[config.mk]
export PLATFORM = asap7
export DESIGN_NAME = mem_port_arbiter
export DESIGN_NICKNAME = d
export VERILOG_FILES = /design/src/rtl/mem_port_arbiter.sv
export SDC_FILE = /design/constraint.sdc
export NUM_CORES = 1
export LEC_CHECK = 0
export ABC_AREA = 1
export BUFFER_PORTS_ARGS = -buffer_cell BUFx2_ASAP7_75t_R
export CORE_AREA = 1 1 45.9 46.1
export CORNER = TC
export CTS_BUF_LIST = BUFx4_ASAP7_75t_R BUFx8_ASAP7_75t_R
export DETAILED_ROUTE_END_ITERATION = 7
export DIE_AREA = 0 0 46.9 47.1
export GPL_ROUTABILITY_DRIVEN = 0
export GPL_TIMING_DRIVEN = 0
export HOLD_SLACK_MARGIN = 2.0
export PLACE_DENSITY = 0.35
export SYNTH_ARGS = -nofsm -noshare
export SYNTH_HDL_FRONTEND = slang
export SYNTH_SLANG_ARGS = --single-unit
[constraint.sdc]
# times in ps, capacitances in fF
create_clock -name clk -period 329 [get_ports clk]
set_input_delay 0 -clock clk [delete_from_list [all_inputs] [get_ports clk]]
set_output_delay 0 -clock clk [all_outputs]
set_load 2 [all_outputs]
[src/rtl/mem_port_arbiter.sv]
`default_nettype none
// ============================================================================
// Module   : mem_port_arbiter
// Purpose  : Shares one memory port between the instruction-fetch (I) side
//            and the data-access (D) side. One request is latched, run on the
//            memory port to completion, and its response is returned to the
//            side that owns it. D normally wins contention, but only for
//            MAX_D_RUN consecutive grants while I is waiting.
// Ports    : clk, reset_n (async, active-low)
//            i_read/i_addr  -> i_rdata/i_resp                 (I side)
//            d_read/d_write/d_addr/d_wdata -> d_rdata/d_resp  (D side)
//            mem_read/mem_write/mem_addr/mem_wdata -> memory
//            mem_rdata/mem_resp <- memory
// Revision : 1.0  initial release
// ============================================================================
module mem_port_arbiter #(
    parameter int LINE_W    = 256,
    parameter int ADDR_W    = 32,
    parameter int MAX_D_RUN = 4
) (
    input  logic              clk,
    input  logic              reset_n,
    input  logic              i_read,
    input  logic [ADDR_W-1:0] i_addr,
    output logic [LINE_W-1:0] i_rdata,
    output logic              i_resp,
    input  logic              d_read,
    input  logic              d_write,
    input  logic [ADDR_W-1:0] d_addr,
    input  logic [LINE_W-1:0] d_wdata,
    output logic [LINE_W-1:0] d_rdata,
    output logic              d_resp,
    output logic              mem_read,
    output logic              mem_write,
    output logic [ADDR_W-1:0] mem_addr,
    output logic [LINE_W-1:0] mem_wdata,
    input  logic [LINE_W-1:0] mem_rdata,
    input  logic              mem_resp
);

    typedef enum logic [1:0] {
        ST_IDLE    = 2'd0,
        ST_SERVE_I = 2'd1,
        ST_SERVE_D = 2'd2,
        ST_DONE    = 2'd3
    } state_e;

    localparam logic [3:0] C_MAX_RUN = 4'(MAX_D_RUN);

    state_e              state_q, state_d;
    logic [3:0]          d_run_q, d_run_d;
    logic [ADDR_W-1:0]   addr_q,  addr_d;
    logic [LINE_W-1:0]   wdata_q, wdata_d;
    logic                write_q, write_d;

    logic w_d_req;
    logic w_serve_i;
    logic w_serve_d;

    assign w_d_req   = d_read | d_write;
    assign w_serve_i = (state_q == ST_SERVE_I);
    assign w_serve_d = (state_q == ST_SERVE_D);

    always_comb begin
        state_d = state_q;
        d_run_d = d_run_q;
        addr_d  = addr_q;
        wdata_d = wdata_q;
        write_d = write_q;
        case (state_q)
            ST_IDLE: begin
                // I wins when alone, or when D has used up its run budget.
                if (i_read && (!w_d_req || (d_run_q >= C_MAX_RUN))) begin
                    state_d = ST_SERVE_I;
                    addr_d  = i_addr;
                    write_d = 1'b0;
                    d_run_d = 4'd0;
                end else if (w_d_req) begin
                    state_d = ST_SERVE_D;
                    addr_d  = d_addr;
                    wdata_d = d_wdata;
                    // A simultaneous read+write is a write.
                    write_d = d_write;
                    // Only D grants that bypass a waiting I count toward the run.
                    if (!i_read) begin
                        d_run_d = 4'd0;
                    end else if (d_run_q < C_MAX_RUN) begin
                        d_run_d = d_run_q + 4'd1;
                    end
                end
            end
            ST_SERVE_I, ST_SERVE_D: begin
                if (mem_resp) begin
                    state_d = ST_DONE;
                end
            end
            ST_DONE: begin
                // Bubble cycle: lets the requester drop its level request.
                state_d = ST_IDLE;
            end
            default: begin
                state_d = ST_IDLE;
            end
        endcase
    end

    always_ff @(posedge clk or negedge reset_n) begin
        if (!reset_n) begin
            state_q <= ST_IDLE;
            d_run_q <= 4'd0;
            addr_q  <= '0;
            wdata_q <= '0;
            write_q <= 1'b0;
        end else begin
            state_q <= state_d;
            d_run_q <= d_run_d;
            addr_q  <= addr_d;
            wdata_q <= wdata_d;
            write_q <= write_d;
        end
    end

    // Commands drop in the same cycle as mem_resp so the memory never sees
    // a command that looks like a fresh request after completion.
    assign mem_read  = (w_serve_i | (w_serve_d & ~write_q)) & ~mem_resp;
    assign mem_write = w_serve_d & write_q & ~mem_resp;
    assign mem_addr  = addr_q;
    assign mem_wdata = wdata_q;

    // Responses are routed to the owner only; mem_resp outside SERVE is ignored.
    assign i_resp  = w_serve_i & mem_resp;
    assign d_resp  = w_serve_d & mem_resp;
    assign i_rdata = i_resp ? mem_rdata : '0;
    assign d_rdata = d_resp ? mem_rdata : '0;

endmodule
`default_nettype wire
==> impl_metrics.yaml, run 1 <==
logic_synthesis:
  ys_ff_latch: 294
  syn_area_per_cell_sq_um: 0.136
  synth_simple_gate_area_share_pct: 33.1
  synthDistinctLibCells: 22
  yosys_warnings: 1
  synth_top_area_cell: "DFFASRHQNx1"
  synth_flop_cell: "DFFASRHQNx1"
  synth_xor_area_share_pct: 0.0596
  synth_most_common_cell: "AND2x2"
  seq_area_frac_synth_pct: 41.4
  yosys.area.top_type_share_pct: 41.4
  synthCells: 1972
  synth_comb_area_leader: "simple AND/OR/NAND/NOR gates"
  synth.area.top_cells: "DFFASRHQNx1 (41%), AND2x2 (17%), OAI21x1 (11%)"
  synthAdderAreaFrac_pct: 0
  synthArstFlopShare_pct: 100
  synth_common_cells: "AND2x2 (513), INVx1 (327), DFFASRHQNx1 (294)"
  synth_compound_area_share_pct: 14.4
  syn_area_sq_um: 269
worst_hold_path:
  min_to: "mem_wdata[53]"
  hold_path_depth: 7
  min-delay-start: "d_wdata[53]"
  hp-class: "in -> reg"
floorplanning:
  core_area_sq_um: 2010
  die_width_um: 46.9
  die_area_sq_um: 2210
  dieHeight_um: 47.1
  io_pins: 1386
  num_rows: 166
  start_util_pct: 13.4
layout:
  antenna_cells: 0
  fin_cells: 5778
  seq_area_sq_um: 111
  multi_input_area_sq_um: 137
  drive_gt1_share_pct: 73.7
  nFillCells: 9752
  area_growth_pct: 108
  fin_nets: 5916
  final_cell_area_sq_um: 560
clock_network:
  cts.root.buffer_cell: "BUFx8"
  clk_pin_slew_ps: 14
  htree_num_levels: 2
  clock_latency_ps: 88
  numCtsBuffers: 43
  cts_buffer_depth: 3
  numClockSinks: 294
  cts_tree: "done"
power:
  power.leakage_nw: 561
  p_per_area_nw_per_um2: 15400
  ir_worst_vdd_mv: 3.83
setup_path:
  startpoint_type: "flip-flop"
  cp-startpoint: "state_q[1]"
  end_kind: "output port"
  r2r_slack_ps: 10
  crit_fanout: 7
  regToRegStartpoint: "state_q[1]"
  worstReg2RegEnd: "mem_addr[5]"
  crit_arrival_ps: 349
  crit_type: "reg -> out"
  r2r_cells: 12
  worst_ep_required_time_ps: 329
grt:
  grt_usage_pct: 9.78
  grt_use_m2_pct: 15.0
  grt_use_m3_pct: 19.2
  grt_use_m4_pct: 5.59
  grt_max_degree: 83
  overflow: 0
  grt_pass1_wl_mm: 23.9
  busiest_layer: "M3"
  grt_pass1_vias: 28500
sta:
  fin_crit_sh_pct: 106
  final-hold-violation-count: 0
  maxSlewViolCount: 0
  fin_crit_ps: 349
  relSlewSlack_pct: 33.0
  clock.fmax_ghz: 2.87
  final.setup.tns_ps: -4437
  rsz0062_at_grt: "true"
  clock_skew_ps: 4.75
  setup_slack_ps: -20.0
  final-setup-viol-count: 480
  tightest_slew_ps: 215
drt:
  drc_errors: 0
  vias_per_cell: 5.68
  drtIter0Drc: 327
  routedWlPerCell_um: 3.32
  ant_nets: 0
  dr.pass1.iters: 4
  num_vias: 32800
  wl_mm: 19.2
place:
  dp.cells: 4068
  placed_area_sq_um: 396
  portBuffers: 1384
  place_hpwl_mm: 16.2
run_status:
  status: "complete, but fails checks"
  violations: "setup timing"
job:
  max_cap_viol_count: 0
## through the flow
stage | hold slack [ps] | utilization, % | setup slack, ps | power, mW
after floorplan | -21.2 | - | 88.8 | 4.89
after global placement | 25.0 | 19.6 | -350 | 6.62
after detailed placement | 22.9 | 19.7 | -0.129 | 6.60
after CTS | -50.0 | 24.5 | -32.6 | 8.41
after global routing | 1.97 | 27.9 | -44.0 | 9.02
final | 8.03 | 27.9 | -20.0 | 8.65
## worst max path at each step
| stage | end | slack [ps] | cells past startpoint |
|---|---|---|---|
| 4_1_cts | d_rdata[147] | -33 | 7 |
| 3_3_place_gp | mem_wdata[126] | -350 | 1 |
| 6_report | i_rdata[243] | -20 | 9 |
| 2_1_floorplan | mem_wdata[100] | 89 | 6 |
| 3_5_place_dp | d_rdata[82] | -0.1 | 7 |
| 5_1_grt | i_rdata[105] | -44 | 8 |
## cell type report
cell class	count	share of cell area, %
clock buffers	67	1.95
flip-flops and latches	294	19.9
multi-input cells	1218	24.5
tie cells	294	2.29
plain buffers	128	3.92
repair buffers	3026	42.6
inverters	329	2.58
well taps	416	2.16
clock inverters	6	0.135
## worst max-delay path: stages, from the launching register on
cell and delay, ps:
DFFASRHQNx1 61, BUFx3 26, NAND2x2 16, NOR2x2 17
BUFx12f 26, BUFx6f 21, BUFx12f 19, BUFx12f 20
AND2x4 22, BUFx6f 19
## metal layers
layer  up-vias  wire (um)
M7           -        131
M6          22          8
M5          24       2710
M4         940       2100
M3        2288       8810
M2       17300       5400
M1       12200          -
## kinds of logic (layout without fill, tap and decap cells)
kind of cell              Yosys count  after routing
AOI/OAI and AO/OA                 332            332
and+or+nand+nor                   885            885
DFF                               294            294
other                               1            294
buffers and inverters             459           3556
xor gates and xnor gates            1              1
## sequential cells by signal, summed over array words and instances, names as in the netlist
signal     count
mem_wdata    256
mem_addr      32
d_run_q        3
state_q        2
write_q        1
## report_power, final
group	switching (mW)	leakage [nW]	internal, mW
Sequential	0.393	50.8	1.82
Combinational	2.79	495	2.55
Clock	0.449	15.3	0.640
Total	3.64	561	5.01
## cells in the final DEF, fill, tap and decap left out, drive strengths merged
cell,netlist,layout
AO21,2,2
AOI21,67,67
AND2,513,513
CKINVDC,0,1
AOI211,1,1
NAND2,294,294
NOR2,75,75
OR2,2,2
TIEHI,1,294
INV,329,334
OA21,1,1
BUF,130,3221
XOR2,1,1
AND3,1,1
OAI21,261,261
DFFASRHQN,294,294
## timing repair
item	in CTS	in global routing
endpoints found under the hold margin	471	253
setup buffers	14	4
pin swaps	12	12
gates cloned	17	7
endpoints found under the setup margin	514	595
hold buffers	835	763
(Power assumes the default switching activity.)
==> inputs of run 2 (changes only) <==
CORE_AREA = 1 1 46.6 46.8   (was 1 1 45.9 46.1)
DIE_AREA = 0 0 47.6 47.8   (was 0 0 46.9 47.1)
GPL_TIMING_DRIVEN = 1   (was 0)
PLACE_DENSITY = 0.34   (was 0.35)
==> run 2 against run 1 <==
Effect of this change:
- the run still ends with setup timing unresolved
- worst setup slack lost 5.7 ps
- clock-buffer cell count is the same
- largest cell class unchanged
- wire length shrank 3.0%
- hold slack lost 2.4 ps
- critical path depth grew 1
- final cell count shrank 0.57%
- combinational power shrank 4%
- utilization shrank 1.6 points
- design area shrank 2.7%
- power shrank 2.5%
- sequential share of layout area grew 0.55 points
- critical path type is now reg -> reg
- clock skew grew 0.76 ps
==> impl_metrics.yaml, run 2 (synthesis results as in run 1) <==
drt:
  num_vias: 32500
  drc_errors: 0
  wl_mm: 18.6
  vias_per_cell: 5.66
  dr.pass1.iters: 4
  drtIter0Drc: 292
  routedWlPerCell_um: 3.24
  ant_nets: 0
worst_hold_path:
  hp-class: "in -> reg"
  min-delay-start: "d_wdata[78]"
layout:
  antenna_cells: 0
  largest_reg_flops: 256
  drive_gt1_share_pct: 73.5
  area_growth_pct: 103
  fin_util_pct: 26.3
  fin_nets: 5876
  final_cell_mix: "BUFx2 (2,842), AND2x2 (411), INVx1 (326), DFFASRHQNx1 (294), TIEHIx1 (294)"
  final_common_cell: "BUFx2"
power:
  p_per_area_nw_per_um2: 15500
  p_seq_share_pct: 26.3
  p_sw_share_pct: 41.9
  power.leakage_nw: 528
  finalPower_mw: 8.43
  ir_worst_vdd_mv: 4.95
  power.switching_mw: 3.53
  p_int_mw: 4.89
  pwr-share-clk_pct: 12.5
  combPwrFrac_pct: 61.2
sta:
  maxSlewViolCount: 0
  clock.fmax_ghz: 2.82
  final-setup-viol-count: 443
  clock_skew_ps: 5.51
  setup_slack_ps: -25.7
  final.setup.tns_ps: -4065
  tightest_slew_ps: 237
  relSlewSlack_pct: 25.9
  fin_crit_ps: 355
  rsz0062_at_grt: "true"
  final-hold-violation-count: 0
  fin_crit_sh_pct: 108
grt:
  grt_usage_pct: 9.15
  overflow: 0
  grt_pass1_wl_mm: 23.2
  grt_max_degree: 53
  grt_pass1_vias: 27800
setup_path:
  crit_arrival_ps: 440
  regToRegStartpoint: "state_q[1]"
  worst_ep_required_time_ps: 414
  startpoint_type: "flip-flop"
  crit_type: "reg -> reg"
  crit_fanout: 52
  end_kind: "flip-flop"
  cp-startpoint: "state_q[1]"
place:
  portBuffers: 1385
  place_hpwl_mm: 15.5
clock_network:
  numClockSinks: 294
  cts_tree: "done"
  numCtsBuffers: 42
  htree_num_levels: 2
  clock_latency_ps: 91
  cts.root.buffer_cell: "BUFx8"
  cts_buffer_depth: 3
  clk_pin_slew_ps: 15
floorplanning:
  dieHeight_um: 47.8
  core_area_sq_um: 2080
  die_area_sq_um: 2280
  io_pins: 1386
  die_width_um: 47.6
  num_rows: 169
  start_util_pct: 13.0
run_status:
  violations: "setup timing"
  status: "complete, but fails checks"
job:
  max_cap_viol_count: 0
-- run 2: timing repair --
item | in CTS | in global routing
setup buffers | 21 | 4
hold buffers | 830 | 776
endpoints found under the hold margin | 588 | 286
pin swaps | 7 | 3
endpoints found under the setup margin | 513 | 544
gates cloned | 22 | 10
-- run 2: cell type report --
type | count | area, sq um
clock buffers | 67 | 10.4
clock inverters | 5 | 0.919
fillers | 9913 | 1530
inverters | 329 | 14.5
multi-input cells | 1218 | 134
flip-flops and latches | 294 | 111
well taps | 423 | 12.3
tie cells | 294 | 12.9
repair buffers | 3115 | 249
-- run 2: per-layer routing --
layer / vias up / routed length, um / share of wire, % / global-route usage (%)
M4: 959 / 2120 / 11 / 5.67
M6: 12 / 17 / 0.091 / 0.0784
M5: 16 / 2840 / 15 / 8.36
M7: - / 23 / 0.12 / 0.0803
M1: 12200 / - / - / -
M2: 17100 / 5460 / 29 / 14.6
M3: 2239 / 8130 / 44 / 17.0
-- run 2: per-stage QoR --
stage | area [sq um] | setup slack (ps) | hold slack, ps | instances
5_1_grt | 545 | -42.0 | 1.86 | 5745
3_5_place_dp | 390 | 29.6 | 16.9 | 4013
4_1_cts | 478 | -31.2 | -65.6 | 4958
6_report | 545 | -25.7 | 5.62 | 5745
3_3_place_gp | 390 | 29.6 | 17.9 | 4013
2_1_floorplan | 282 | 88.8 | -21.2 | 2265
-- run 2: worst max-delay path: stages, from the launching register on --
cell	delay (ps)
DFFASRHQNx1	63
BUFx3	27
BUFx3	19
NAND2x2	18
AOI211x1	21
BUFx6f	35
BUFx24	38
NAND2x2	26
BUFx2	24
OAI21x1	10
BUFx2	24
-- run 2: power by group through the flow --
stage          sequential, mW  clock (mW)  combinational (mW)
2_1_floorplan            2.18           0                2.71
3_3_place_gp             2.24           0                4.13
3_5_place_dp             2.24           0                4.13
4_1_cts                  2.22        1.09                4.86
5_1_grt                  2.25        1.13                5.43
6_report                 2.21        1.05                5.16
-- run 2: worst paths after layout --
kind | cells past startpoint | slack, ps | end
max | 10 | -26 | mem_wdata[108]
min | 7 | 6 | mem_wdata[78]
max reg2reg | 10 | -26 | mem_wdata[108]
min reg2reg | 1 | 56 | mem_wdata[35]
max in group asynchronous | 7 | 201 | mem_wdata[54]
min in group asynchronous | 7 | 22 | mem_wdata[46]
